## src/rtl/wb08_pkg.sv

```systemverilog
// Shared definitions for the 8-bit Wishbone four-master arbiter:
// state encoding, master count and the rotating-priority search helper.
package wb08_pkg;

   localparam int unsigned NM = 4;

   typedef enum logic [1:0] {
      ST_IDLE  = 2'd0,
      ST_OWN   = 2'd1,
      ST_ABORT = 2'd2
   } state_t;

   // Returns {any, idx}: first requester in the order p+1, p+2, p+3, p (mod 4).
   function automatic logic [2:0] rr_pick(input logic [NM-1:0] req, input logic [1:0] p);
      logic [2:0] res;
      logic [1:0] idx;
      res = '0;
      for (int unsigned k = 1; k <= NM; k++) begin
         idx = p + k[1:0];
         if (!res[2] && req[idx]) res = {1'b1, idx};
      end
      return res;
   endfunction

endpackage

```

## src/rtl/wbarb08_rr.sv

```systemverilog
// Combinational 4-way rotating priority picker; the last owner p is lowest priority.
module wbarb08_rr
   import wb08_pkg::*;
(
   input  logic [NM-1:0] req_i,
   input  logic [1:0]    p_i,
   output logic          any_o,
   output logic [1:0]    idx_o
);

   always_comb begin
      {any_o, idx_o} = rr_pick(req_i, p_i);
   end

endmodule

```

## src/rtl/wbarb08.sv

```systemverilog
// Four-master round-robin arbiter and cycle controller for a shared 8-bit
// Wishbone slave, with a watchdog that aborts unacknowledged transfers.
module wbarb08
   import wb08_pkg::*;
#(
   parameter int unsigned TMO_CYCLES = 15
) (
   input  logic        CLK_I,
   input  logic        RST_I,
   input  logic [3:0]  M_CYC_I,
   input  logic [3:0]  M_STB_I,
   input  logic [3:0]  M_WE_I,
   input  logic [31:0] M_DAT_I,
   output logic [3:0]  M_ACK_O,
   output logic [3:0]  M_ERR_O,
   output logic [7:0]  M_DAT_O,
   output logic [3:0]  GNT_O,
   output logic        S_STB_O,
   output logic        S_WE_O,
   output logic [7:0]  S_DAT_O,
   input  logic [7:0]  S_DAT_I,
   input  logic        S_ACK_I
);

   localparam logic [7:0] W_LAST = 8'(TMO_CYCLES - 1);

   state_t     state_q, state_d;
   logic [1:0] g_q, g_d;
   logic [1:0] p_q, p_d;
   logic [7:0] w_q, w_d;

   logic       rr_any;
   logic [1:0] rr_idx;
   logic       cyc_g, stb_g;

   wbarb08_rr u_rr (
      .req_i (M_CYC_I),
      .p_i   (p_q),
      .any_o (rr_any),
      .idx_o (rr_idx)
   );

   assign cyc_g   = M_CYC_I[g_q];
   assign stb_g   = M_STB_I[g_q];
   assign M_DAT_O = S_DAT_I;

   always_ff @(posedge CLK_I or posedge RST_I) begin
      if (RST_I) begin
         state_q <= ST_IDLE;
         g_q     <= '0;
         p_q     <= 2'd3;
         w_q     <= '0;
      end else begin
         state_q <= state_d;
         g_q     <= g_d;
         p_q     <= p_d;
         w_q     <= w_d;
      end
   end

   // In ABORT, w doubles as the ERR-pulse flag: zero only on the first ABORT cycle.
   always_comb begin
      state_d = state_q;
      g_d     = g_q;
      p_d     = p_q;
      w_d     = w_q;
      unique case (state_q)
         ST_IDLE: begin
            if (rr_any) begin
               state_d = ST_OWN;
               g_d     = rr_idx;
               p_d     = rr_idx;
               w_d     = '0;
            end
         end
         ST_OWN: begin
            if (!cyc_g) begin
               state_d = rr_any ? ST_OWN : ST_IDLE;
               g_d     = rr_any ? rr_idx : g_q;
               p_d     = rr_any ? rr_idx : p_q;
               w_d     = '0;
            end else if (stb_g && !S_ACK_I) begin
               if (w_q == W_LAST) begin
                  state_d = ST_ABORT;
                  w_d     = '0;
               end else begin
                  w_d = w_q + 8'd1;
               end
            end else begin
               w_d = '0;
            end
         end
         ST_ABORT: begin
            if (!cyc_g) begin
               state_d = rr_any ? ST_OWN : ST_IDLE;
               g_d     = rr_any ? rr_idx : g_q;
               p_d     = rr_any ? rr_idx : p_q;
               w_d     = '0;
            end else begin
               w_d = 8'd1;
            end
         end
         default: state_d = ST_IDLE;
      endcase
   end

   always_comb begin
      GNT_O   = '0;
      M_ACK_O = '0;
      M_ERR_O = '0;
      S_STB_O = 1'b0;
      S_WE_O  = 1'b0;
      S_DAT_O = '0;
      if (state_q != ST_IDLE) GNT_O[g_q] = 1'b1;
      if (state_q == ST_OWN) begin
         S_STB_O      = stb_g;
         S_WE_O       = M_WE_I[g_q];
         S_DAT_O      = M_DAT_I[{g_q, 3'b000} +: 8];
         M_ACK_O[g_q] = stb_g & S_ACK_I;
      end
      if (state_q == ST_ABORT && w_q == '0) M_ERR_O[g_q] = 1'b1;
   end

endmodule

```

## config.mk

```make
export PLATFORM = asap7
export DESIGN_NAME = wbarb08
export DESIGN_NICKNAME = d
export VERILOG_FILES = /design/src/rtl/wb08_pkg.sv /design/src/rtl/wbarb08_rr.sv /design/src/rtl/wbarb08.sv
export SDC_FILE = /design/constraint.sdc
export NUM_CORES = 1
export LEC_CHECK = 0
export BUFFER_PORTS_ARGS = -buffer_cell BUFx4_ASAP7_75t_R
export CAP_MARGIN = 20
export CORE_MARGIN = 2
export CORE_UTILIZATION = 49
export CORNER = BC
export DETAILED_ROUTE_END_ITERATION = 16
export GPL_TIMING_DRIVEN = 1
export PLACE_DENSITY_LB_ADDON = 0.05
export REMOVE_ABC_BUFFERS = 1
export SLEW_MARGIN = 25
export SYNTH_ARGS = -nofsm -noshare
export SYNTH_HDL_FRONTEND = slang
export SYNTH_SLANG_ARGS = --single-unit
```

## constraint.sdc

```tcl
# times in ps, capacitances in fF
create_clock -name CLK_I -period 220 [get_ports CLK_I]
set_input_delay 33 -clock CLK_I [delete_from_list [all_inputs] [get_ports CLK_I]]
set_output_delay 33 -clock CLK_I [all_outputs]
set_load 1 [all_outputs]
```

After elaboration in Yosys (flattened, before gate mapping)
Cells that the tools add are included.
{"block": "word_totals", "wordCells": 89, "out_inout_bits": 30, "inputBits": 55, "register_bits": 14}
{"block": "op_classes", "shift": 1, "magnitude_cmp": 6, "n_eq_ne": 8, "add_sub_neg": 4, "n_bitwise": 2, "reduce_logical": 19, "muxes": 45}
{"operator": "8-bit two-way mux", "n": 5}
{"operator": "32-bit by 6-bit variable part select with 8-bit output", "n": 1}
{"operator": "8-bit case mux with 3 select lines", "n": 1}
{"operator": "2-bit two-way mux", "n": 9}
{"operator": "2-bit by 3-bit < comparator with 1-bit output (second input constant)", "n": 5}
{"operator": "1-bit binary-select mux with 2-bit select", "n": 7}
{"operator": "1-bit two-way mux", "n": 12}
{"operator": "3-bit two-way mux", "n": 4}
{"operator": "4-bit two-way mux", "n": 3}
{"operator": "8-bit by 1-bit adder with 8-bit output (second input constant)", "n": 1}
{"operator": "8-bit by 4-bit == test with 1-bit output (second input constant)", "n": 1}
{"operator": "8-bit logical NOT", "n": 1}
{"operator": "2-bit case mux with 2 select lines", "n": 2}
{"operator": "1-bit logical AND", "n": 6}
{"operator": "2-bit != test (second input constant)", "n": 3}
{"operator": "3-bit != test (second input constant)", "n": 2}
{"operator": "2-bit case mux with 3 select lines", "n": 1}
{"operator": "2-bit adder (second input constant)", "n": 2}
{"operator": "4-bit AND", "n": 1}
{"operator": "1-bit logical NOT", "n": 4}
{"operator": "2-bit AND reduction", "n": 2}
{"operator": "4-bit AND reduction", "n": 1}
{"operator": "2-bit nonzero test", "n": 2}
{"operator": "3-bit nonzero test", "n": 1}
{"operator": "8 further kinds", "n": 8}

Longest topological paths before layout
Gate-level depths: netlist of the first run.
{"block": "logic_depth", "word_depth": 16, "mapped_depth": 7, "mapped_depth_nobuf": 5}

Hierarchy
From an unflattened synthesis of the first run, not the netlist that was laid out.
{"block": "unflattened", "hier_cells": 206, "hier_area_um2": 22.497}
{"mod": "wbarb08", "n_inst": 1, "seq_area_each_um2": 5.307, "area_per_inst_um2": 20.908, "cells_each": 189}
{"mod": "wbarb08_rr", "n_inst": 1, "seq_area_each_um2": 0.000, "area_per_inst_um2": 1.589, "cells_each": 17}

Least setup slack after synthesis of the first run
No wires, ideal clock.
{"block": "synth_timing", "kind": "reg2out", "from": "reg g_q[0]", "to": "out S_DAT_O[4]", "t_required_ps": 187.0, "path_stages_with_launch": 7, "arrival_ps": 165.2, "path_slack_ps": 21.8, "path_buffers": 3, "cell_sequence": "DFFASRHQNx1 > BUFx6f > BUFx2 > BUFx2 > AND2x2 > AO21x1 > OA211x2"}
{"block": "synth_via", "elab_chain_len": 2}
{"item": "from (decl)", "line_no": "wbarb08.sv:28", "text": "logic [1:0] g_q, g_d;"}
{"item": "from (signal assigned)", "line_no": "wbarb08.sv:55", "text": "g_q <= g_d;"}
{"item": "32-bit by 6-bit variable part select with 8-bit output", "line_no": "wbarb08.sv:118", "text": "S_DAT_O = M_DAT_I[{g_q, 3'b000} +: 8];"}
{"item": "8-bit two-way mux", "line_no": "wbarb08.sv:115", "text": "if (state_q == ST_OWN) begin"}
{"item": "to (decl)", "line_no": "wbarb08.sv:20", "text": "output logic [7:0] S_DAT_O,"}
No other way between the ends.

Worst setup path in the final report of the first run
{"block": "layout_timing", "from": "reg g_q[0]", "to": "out S_DAT_O[1]"}
The elaborated chain is that of the path after synthesis.

==> out/metrics.cfg, run 1 <==
[setup_path]
ff2ff_path_depth=7
worst_setup_path_start_kind=flip-flop
crit_required_ps=187
slowest_stage=DFFASRHQNx1
crit_path_frequent_cell=BUFx6f
crit_chain=BUFx6f, AND2x4, AO21x1, OR2x2, OA211x2, BUFx6f
critPathMaxStageDelay_ps=60
worstSetupPathType=flip-flop to output pin
worst_ep_arrival_time_ps=200
rrSetupSlack_ps=-2
critPathCaptureType=output pin
path_max_fanout=6

[final_layout]
nets=363
syn_to_final_growth_pct=47.08
drive_gt1_share_pct=57.98
diodes=0
fillCellCount=268

[power_and_ir_drop]
ir_drop_mv=7.455
p_sw_mw=0.4803
p_clk_share_pct=5.6
swShare_pct=38.26
leakage_nw=23.86
powerDensity_mw_per_mm2=34930
pwr-share-seq_pct=11.7
internal-power_mw=0.7750
p_comb_share_pct=82.7

[yosys]
ys_ff_latch=14
synth_area_um2=24.44
synthArstFlopShare_pct=100.0
yosysTopAreaCell=DFFASRHQNx1
syn_inst=216
synthMostInstantiatedCell=AND2x2
netlist.area_leader.share_pct=21.72
syn_avg_cell_area_um2=0.1131
synth_area_leaders=DFFASRHQNx1, AND2x2, AO21x1, OA211x2, OR2x2
synthFlopType=DFFASRHQNx1
ys_warn_count=1
yosysUniqueCellTypes=35
synth-seq-area-share_pct=21.72
synth_commonest_cells=AND2x2, AO21x1, BUFx2, INVx1, OR2x2

[global_route]
grt_pass1_vias=2138
grt-ovfl-total=0
global_route.usage.m2_pct=15.12
grt_max_degree=22
busiest_layer=M2
m3_usage_pct=12.12
grt_usage_pct=6.619
grt_util_m4_pct=1.794
grt_pass1_wl_mm=1.068

[die]
fp-row-count=25
fp.dieH_um=11.06
num_io_pins=85
coreArea_um2=47.02
start_util_pct=51.97
fp.dieW_um=11.06
die_area_um2=122.3

[timing]
worst_pin_slew_ps=90.96
skew_ps=2.243
timing.fmax_ghz=4.297
maxSlewHeadroom_pct=71.57
period_share_pct=105.8
worst_slack_ps=-12.74
finalHoldViolCount=0
fin_setup_tns_ps=-162.8
setup_viol=20
min_period_ps=232.7
maxSlewViolCount=0
rsz0062_at_grt=yes

[clock_network]
cts.clk_slew.worst_paths_ps=19
htreeDepth=1
clockRootBuffer=BUFx2
clk_path_buf_depth=2
cts.sinks=14
clk_latency_ps=32
cts_buffers=3
cts_tree=done
ctsHoldBuffers=0

[drt]
vias_per_cell=6.611
vias=2360
drc_errors=0
drt_iter0_drc=76
wl_m3_um=305
postRouteAntennaNets=0
m2_length_um=269
wl_per_cell_um=1.936
drt-pass1-iter-count=4
routed_wirelength_um=691
wl_m4_um=66

[placement]
hpwl_um=535.5
io_buffers=68
place_ws_ps=12.23
gp_congestion=0.5566

[run_status]
violations=setup timing
outcome=finished, violations left

[min_path]
hold_class=input pin to asynchronous set/reset pin

[flow_run]
max_cap_viol_count=0

-- worst paths after layout --
check	end	from
worst max-delay path	S_DAT_O[1]	g_q[0]$_DFFE_PP0P_
worst min-delay path	w_q[5]$_DFFE_PP0P_	RST_I
worst max register to register	w_q[1]$_DFFE_PP0P_	g_q[0]$_DFFE_PP0P_
worst min register to register	w_q[3]$_DFFE_PP0P_	w_q[3]$_DFFE_PP0P_
max in group asynchronous	p_q[0]$_DFFE_PP1P_	RST_I
min in group CLK_I	w_q[0]$_DFFE_PP0P_	S_ACK_I
-- timing repair --
action	4_1_cts	5_1_grt
gates resized for setup	44	4
pin swaps	15	7
setup endpoints to repair	18	30
cloned	1	1
setup buffers	10	6
-- registers in the layout, indices dropped and copies added, names as in the netlist --
signal / count
w_q: 8
g_q: 2
p_q: 2
state_q: 2
-- layout by cell type (no fill, tap or decap), types with 2 or more instances in the layout --
cell,instances
OA211x2,14
BUFx3,22
OAI21x1,2
OA21x2,7
BUFx2,3
NAND2x1,7
AND2x2,20
DFFASRHQNx1,14
TIEHIx1,14
AND5x1,3
AND3x1,13
BUFx4,54
AO211x2,2
BUFx6f,16
NOR2x1,5
AOI221x1,2
AO221x1,3
BUFx4f,5
OR4x1,2
AOI211x1,3
AO21x1,28
OR3x1,8
OR2x2,15
INVx1,15
AND2x4,10
AND4x1,5
-- power by group through the flow --
| stage | clock network [mW] | logic [mW] | registers [mW] |
|---|---|---|---|
| after detailed placement | 0 | 0.855 | 0.150 |
| after CTS | 0.0717 | 0.997 | 0.148 |
| final | 0.0709 | 1.04 | 0.147 |
| after floorplan | 0 | 0.542 | 0.188 |
| after global placement | 0 | 0.851 | 0.150 |
| after global routing | 0.0753 | 1.08 | 0.149 |
-- worst max-delay path, delay by kind of cell, from the launching register on --
family                 cells  cell delay (ps)
flip-flops                 1               60
buffers and inverters      2               36
AND/OR/NAND/NOR            2               30
AO/OA/AOI/OAI              2               41
-- metal layers --
layer	share of wire, %	vias to the layer above
M4	9.6	51
M2	39	1224
M3	44	152
M6	0.43	0
M1	-	925
M5	6.8	8
M7	0	-
-- area by class of cell --
type	count	area (µm²)	share of cell area [%]
Timing Repair Buffer	97	10.35	28.80
Sequential cell	14	5.307	14.77
Tie cell	14	0.6124	1.704
Clock buffer	4	0.3937	1.095
Multi-Input combinational cell	161	17.03	47.38
Tap cell	50	1.458	4.057
Inverter	17	0.7873	2.191
-- per-stage QoR --
step / hold slack, ps / cells / util, % / instance area, µm² / power [mW]
after global routing: 23.60 / 357 / 76.43 / 35.94 / 1.301
final: 23.46 / 357 / 76.43 / 35.94 / 1.255
after CTS: 23.43 / 350 / 75.01 / 35.27 / 1.217
after detailed placement: 58.46 / 335 / 69.09 / 32.48 / 1.005
after global placement: 57.97 / 335 / 69.09 / 32.48 / 1.001
after floorplan: 37.94 / 206 / - / 23.01 / 0.7299
-- kinds of logic (layout without fill, tap and decap cells) --
kind of cell / Yosys count / count (layout) / share of synthesized area [%]
buf+inv: 40 / 118 / 11.40
compound gates: 65 / 65 / 30.25
other cells: 1 / 14 / 0.1790
flops: 14 / 14 / 21.72
xor+xnor: 2 / 2 / 1.372
simple gates: 94 / 94 / 35.08
Note: power is estimated with default switching activity, not from simulation.
==> run 2: changes to the inputs <==
CELL_PAD_IN_SITES_DETAIL_PLACEMENT = 1   (was unset)
CELL_PAD_IN_SITES_GLOBAL_PLACEMENT = 2   (was unset)
CORE_UTILIZATION = 28   (was 49)
==> run 2 against run 1 <==
  * The run still ends with setup timing unresolved
  * Die area up 45%
  * Routed wire length increased by 16%
  * Critical path depth is 1 higher
  * Largest cell class unchanged
  * Cell area rose by 3.4%
  * Flip-flop and latch count stayed put
  * Global-route usage decreased by 1.3 points
  * Worst setup slack better by 2.1 ps
  * Clock-buffer cell count did not move
==> out/metrics.cfg, run 2 (same netlist as run 1, synthesis figures left out) <==
[run_status]
outcome=finished, violations left
violations=setup timing

[setup_path]
worst_setup_path_start_kind=flip-flop
worst_ep_arrival_time_ps=198  ; -2 ps
worstSetupPathType=flip-flop to output pin
path_max_fanout=7  ; +1
critPathCaptureType=output pin
crit_required_ps=187  ; about the same

[timing]
worst_slack_ps=-10.61  ; +2.136 ps
fin_setup_tns_ps=-102.1  ; +60.68 ps
setup_viol=16  ; -20%
finalHoldViolCount=0  ; unchanged
worst_pin_slew_ps=93.92  ; +2.961 ps
min_period_ps=230.6  ; -2.136 ps
skew_ps=3.024  ; +0.7809 ps
maxSlewHeadroom_pct=70.65  ; -0.93 points
timing.fmax_ghz=4.336  ; +0.93%
maxSlewViolCount=0  ; unchanged
period_share_pct=104.8  ; -0.97 points
rsz0062_at_grt=yes

[placement]
io_buffers=68  ; unchanged
placed_cell_area_um2=33.15  ; +2.1%
gp_congestion=0.5416  ; -2.7%
dp_cells=354  ; +5.7%
hpwl_um=610.7  ; +14%

[final_layout]
largest_register=w_q
final_cells=382  ; +7.0%
syn_to_final_growth_pct=52.15
final_util_pct=43.60  ; -33 points
final_common_cell=BUFx4
nets=370  ; +1.9%
diodes=0  ; unchanged
drive_gt1_share_pct=59.24  ; +1.3 points
postLayoutCellArea_um2=37.18  ; +3.4%
fillCellCount=609  ; +130%
largest_reg_flops=8  ; unchanged
final_cell_mix=BUFx4, AO21x1, BUFx3

[power_and_ir_drop]
design_power_total_mw=1.308  ; +4.2%
pwr-share-seq_pct=10.6  ; -1.1 points
leakage_nw=24.42  ; +2.4%
p_clk_share_pct=5.5  ; about the same
ir_drop_mv=5.395  ; -28%
p_comb_share_pct=83.9  ; +1.2 points
powerDensity_mw_per_mm2=35170  ; +0.70%
swShare_pct=38.39  ; +0.13 points
p_sw_mw=0.5020  ; +4.5%
internal-power_mw=0.8056  ; +4.0%

[clock_network]
cts_tree=done
cts.clk_slew.worst_paths_ps=21  ; +2 ps
ctsHoldBuffers=0  ; unchanged
cts.sinks=14  ; unchanged
clockRootBuffer=BUFx2
clk_path_buf_depth=2  ; unchanged
clk_latency_ps=32  ; about the same
htreeDepth=1  ; unchanged
cts_buffers=3  ; unchanged

[drt]
m2_length_um=261  ; -3.0%
routed_wirelength_um=800  ; +16%
drt_iter0_drc=21  ; -72%
wl_m4_um=102  ; +55%
vias_per_cell=6.254  ; -5.4%
drc_errors=0  ; unchanged
postRouteAntennaNets=0  ; unchanged
wl_per_cell_um=2.094  ; +8.2%
drt-pass1-iter-count=2  ; -2
wl_m3_um=381  ; +25%
vias=2389  ; +1.2%

[die]
die_area_um2=178.0  ; +45%
fp.dieH_um=13.34  ; +21%
fp.dieW_um=13.34  ; +21%
coreArea_um2=85.26  ; +81%
fp-row-count=34  ; +36%
start_util_pct=28.66  ; -23 points
num_io_pins=85  ; unchanged

[global_route]
grt_pass1_wl_mm=1.243  ; +16%
grt-ovfl-total=0  ; unchanged
grt_usage_pct=5.362  ; -1.3 points
grt_max_degree=15  ; -32%
grt_pass1_vias=2400  ; +12%

[flow_run]
max_cap_viol_count=0  ; unchanged

[min_path]
hold_class=input pin to asynchronous set/reset pin

[run 2: through the flow]
stage | setup slack, ps | hold slack (ps)
2_1_floorplan | -50.18 | 37.94
4_1_cts | -10.15 | 26.82
5_1_grt | -16.98 | 26.89
6_report | -10.61 | 24.65
3_5_place_dp | 11.92 | 58.52
3_3_place_gp | 13.21 | 58.77
[run 2: cell type report]
cell class | instances | area [µm²] | area share, %
Inverter | 17 | 0.8019 | 2.157
Clock buffer | 4 | 0.3937 | 1.059
Sequential cell | 14 | 5.307 | 14.27
Multi-Input combinational cell | 161 | 16.85 | 45.33
Timing Repair Buffer | 104 | 11.23 | 30.20
Tie cell | 14 | 0.6124 | 1.647
Tap cell | 68 | 1.983 | 5.333
[run 2: power groups by stage]
stage | Sequential, mW | Clock, mW | Combinational [mW]
final | 0.138 | 0.0724 | 1.10
after global routing | 0.141 | 0.0776 | 1.15
after CTS | 0.138 | 0.0736 | 1.08
after detailed placement | 0.150 | 0 | 0.882
after global placement | 0.151 | 0 | 0.883
after floorplan | 0.188 | 0 | 0.542
[run 2: final timing paths]
kind	depth (start not counted)	slack, ps	from	endpoint
max	7	-11	g_q[0]$_DFFE_PP0P_	S_DAT_O[4]
min	2	25	RST_I	w_q[4]$_DFFE_PP0P_
max reg2reg	8	-1	g_q[0]$_DFFE_PP0P_	p_q[1]$_DFFE_PP1P_
min reg2reg	2	59	w_q[3]$_DFFE_PP0P_	w_q[3]$_DFFE_PP0P_
max in group asynchronous	2	153	RST_I	p_q[0]$_DFFE_PP1P_
min in group CLK_I	4	44	S_ACK_I	w_q[0]$_DFFE_PP0P_
[run 2: routing by layer]
| layer | track usage (%) | vias up | share of wire (%) |
|---|---|---|---|
| M7 | 0 | - | 0 |
| M3 | 10.88 | 121 | 48 |
| M2 | 9.295 | 1271 | 33 |
| M5 | 2.270 | 8 | 6.4 |
| M6 | 0.3418 | 0 | 0.38 |
| M1 | - | 940 | - |
| M4 | 3.590 | 49 | 13 |
[run 2: worst max-delay path, stage by stage (launching register included)]
cell and delay, ps:
DFFASRHQNx1 44, BUFx6f 19, BUFx12f 15, AND2x4 13, AO21x1 15, OR2x2 15
OA211x2 28, BUFx6f 13
[run 2: repair_timing]
action	CTS	global route
gates cloned	3	0
setup buffers	16	5
pin swaps	8	17
gates resized for setup	33	9
setup endpoints to repair	18	29
==> run 3: changes to the inputs <==
CORE_UTILIZATION = 27   (was 28)
SYNTH_HIERARCHICAL = 1   (was unset)
SYNTH_MINIMUM_KEEP_SIZE = 0   (was unset)
==> run 3 against run 2 <==
  * The flow still finishes with violations (setup timing)
  * Die area shrank 3.2%
  * Worst setup slack gained 2.7 ps
  * Synthesized area shrank 7.9%
  * Clock power shrank 3%
  * Maximum frequency grew 1.2%
  * Register-to-register slack gained 7 ps
  * Critical path depth is the same
  * Combinational power shrank 9%
  * Sequential power shrank 9%
  * Clock skew shrank 1.0 ps
  * Critical path type unchanged
  * Critical endpoint is now S_WE_O
  * Largest cell class unchanged
  * Largest power group unchanged
  * Highest routed layer unchanged
==> out/metrics.cfg, run 3 <==
[run_status]
outcome=finished, violations left
violations=setup timing

[die]
die_area_um2=172.3  ; -3.2%
fp.dieH_um=13.13  ; -1.6%
fp-row-count=33  ; -2.9%
coreArea_um2=80.83  ; -5.2%
start_util_pct=27.83  ; -0.83 points
num_io_pins=85  ; unchanged
fp.dieW_um=13.13  ; -1.6%

[setup_path]
crit_required_ps=187  ; about the same
cp.depth=7  ; unchanged
crit_path_frequent_cell=BUFx6f
worst_setup_path_start_kind=flip-flop
path_max_fanout=7  ; unchanged
worstSetupPathType=flip-flop to output pin
slowest_stage=DFFASRHQNx1
ff2ff_path_depth=9  ; +1
critPathCaptureType=output pin
worst-path-buf-inv=3  ; unchanged
worst_ep_arrival_time_ps=195  ; -3 ps
critPathMaxStageDelay_ps=44  ; about the same
crit_chain=BUFx6f, BUFx12f, AND2x2, AO21x1, OR2x2, OA211x2, BUFx6f
crit_family=buffers and inverters

[placement]
place_ws_ps=9.541  ; -2.379 ps
gp_congestion=0.5452  ; +0.66%
dp_cells=346  ; -2.3%
io_buffers=68  ; unchanged
hpwl_um=584  ; -4.4%

[final_layout]
final_common_cell=BUFx4
drive_gt1_share_pct=55.81  ; -3.4 points
final_util_pct=43.04  ; -0.57 points
diodes=0  ; unchanged
nets=357  ; -3.5%
final_cell_mix=BUFx4, AO21x1, BUFx3
largest_reg_flops=8  ; unchanged
largest_register=w_q
syn_to_final_growth_pct=54.63
final_cells=367  ; -3.9%

[yosys]
synthMostInstantiatedCell=AO21x1
synthFlopType=DFFASRHQNx1
yosysUniqueCellTypes=32  ; -8.6%
ys_ff_latch=14  ; unchanged
synthArstFlopShare_pct=100.0  ; unchanged
synth-seq-area-share_pct=23.59  ; +1.9 points
synth_area_leaders=DFFASRHQNx1, AO21x1, AND2x2, AND3x1, OA211x2
syn_inst=206  ; -4.6%
synth_area_um2=22.50  ; -7.9%
yosysTopAreaCell=DFFASRHQNx1
ys_warn_count=33  ; +32
syn_avg_cell_area_um2=0.1092  ; -3.5%
synth_commonest_cells=AO21x1, AND2x2, INVx1
netlist.area_leader.share_pct=23.59  ; +1.9 points

[global_route]
grt_pass1_wl_mm=1.134  ; -8.8%
grt_max_degree=20  ; +5
grt_pass1_vias=2180  ; -9.2%
grt_usage_pct=4.967  ; -0.39 points
grt-ovfl-total=0  ; unchanged

[timing]
period_share_pct=103.6  ; -1.2 points
timing.hold.ws_ps=23.95  ; -0.7025 ps
timing.fmax_ghz=4.388  ; +1.2%
finalHoldViolCount=0  ; unchanged
worst_slack_ps=-7.920  ; +2.686 ps
worst_pin_slew_ps=91.75  ; -2.179 ps
min_period_ps=227.9  ; -2.686 ps
rsz0062_at_grt=yes
maxSlewHeadroom_pct=71.33  ; +0.68 points
skew_ps=2.004  ; -1.019 ps
setup_viol=9  ; -7
maxSlewViolCount=0  ; unchanged

[drt]
drt-pass1-iter-count=2  ; unchanged
vias=2204  ; -7.7%
wl_per_cell_um=1.986  ; -5.2%
postRouteAntennaNets=0  ; unchanged
routed_wirelength_um=729  ; -8.9%
drc_errors=0  ; unchanged
vias_per_cell=6.005  ; -4.0%
drt_iter0_drc=71  ; +240%

[flow_run]
max_cap_viol_count=0  ; unchanged

[clock_network]
cts.sinks=14  ; unchanged
ctsHoldBuffers=0  ; unchanged
cts_tree=done
clockRootBuffer=BUFx2
clk_path_buf_depth=2  ; unchanged
cts.clk_slew.worst_paths_ps=19  ; -2 ps
cts_buffers=3  ; unchanged
htreeDepth=1  ; unchanged
clk_latency_ps=31  ; about the same

[power_and_ir_drop]
leakage_nw=22.61  ; -7.4%
powerDensity_mw_per_mm2=34380  ; -2.3%
ir_drop_mv=7.753  ; +44%

[min_path]
hold_class=input pin to asynchronous set/reset pin

run 3: worst paths after layout:
| path | endpoint | slack (ps) | startpoint |
|---|---|---|---|
| worst max-delay path | S_WE_O | -8 | g_q[0]$_DFFE_PP0P_ |
| worst min-delay path | w_q[2]$_DFFE_PP0P_ | 24 | RST_I |
| worst max register to register | p_q[1]$_DFFE_PP1P_ | 6 | g_q[0]$_DFFE_PP0P_ |
| worst min register to register | p_q[1]$_DFFE_PP1P_ | 40 | p_q[1]$_DFFE_PP1P_ |
| max in group asynchronous | p_q[0]$_DFFE_PP1P_ | 156 | RST_I |
| min in group CLK_I | p_q[1]$_DFFE_PP1P_ | 40 | p_q[1]$_DFFE_PP1P_ |
run 3: kinds of logic (layout without fill, tap and decap cells):
group / Yosys count / count (layout) / share of synthesized area [%]
buf+inv: 45 / 127 / 11.92
other cells: 1 / 14 / 0.1944
xor+xnor: 3 / 3 / 2.139
simple gates: 76 / 76 / 30.78
compound gates: 67 / 67 / 31.37
flops: 14 / 14 / 23.59
run 3: worst register-to-register path, stage delays in order, from the launching register on:
cell	delay, ps
DFFASRHQNx1	44
BUFx6f	18
BUFx12f	15
BUFx3	17
NAND2x1	10
OA211x2	29
OA21x2	18
AO21x2	22
AND3x1	19
AOI21x1	10
run 3: power by group:
part,leakage [nW],switching [mW],internal (mW)
Clock,0.283,0.0317,0.0387
Combinational,20.8,0.405,0.596
Sequential,1.51,0.0186,0.106
run 3: repair_timing:
item                       CTS  global route
setup endpoints to repair   17            23
pin swaps                    3            11
cloned                       2             0
setup buffers               10             5
resized for setup           33             8
run 3: routing by layer:
metal  vias to the layer above  wire length, µm  global-route usage [%]
M2                        1160              285                   10.58
M7                           -                0                       0
M4                          50               55                   1.574
M1                         883                -                       -
M5                           8               55                   2.234
M6                           0                3                  0.3497
M3                         103              329                   9.573
run 3: layout make-up:
class                           count  area (µm²)
Clock buffer                        4      0.3937
Tie cell                           14      0.6124
Tap cell                           66       1.925
Inverter                           24       1.079
Fill cell                         573       46.04
Sequential cell                    14       5.307
Timing Repair Buffer               99       10.66
Multi-Input combinational cell    146       14.81
run 3: per-stage QoR:
step,power [mW],instance area (µm²),setup TNS (ps)
after global routing,1.249,34.79,-144.5
after detailed placement,0.9542,31.64,0
after global placement,0.9555,31.64,0
final,1.196,34.79,-62.60
after floorplan,0.6695,21.43,-1851
after CTS,1.181,34.23,-75.91
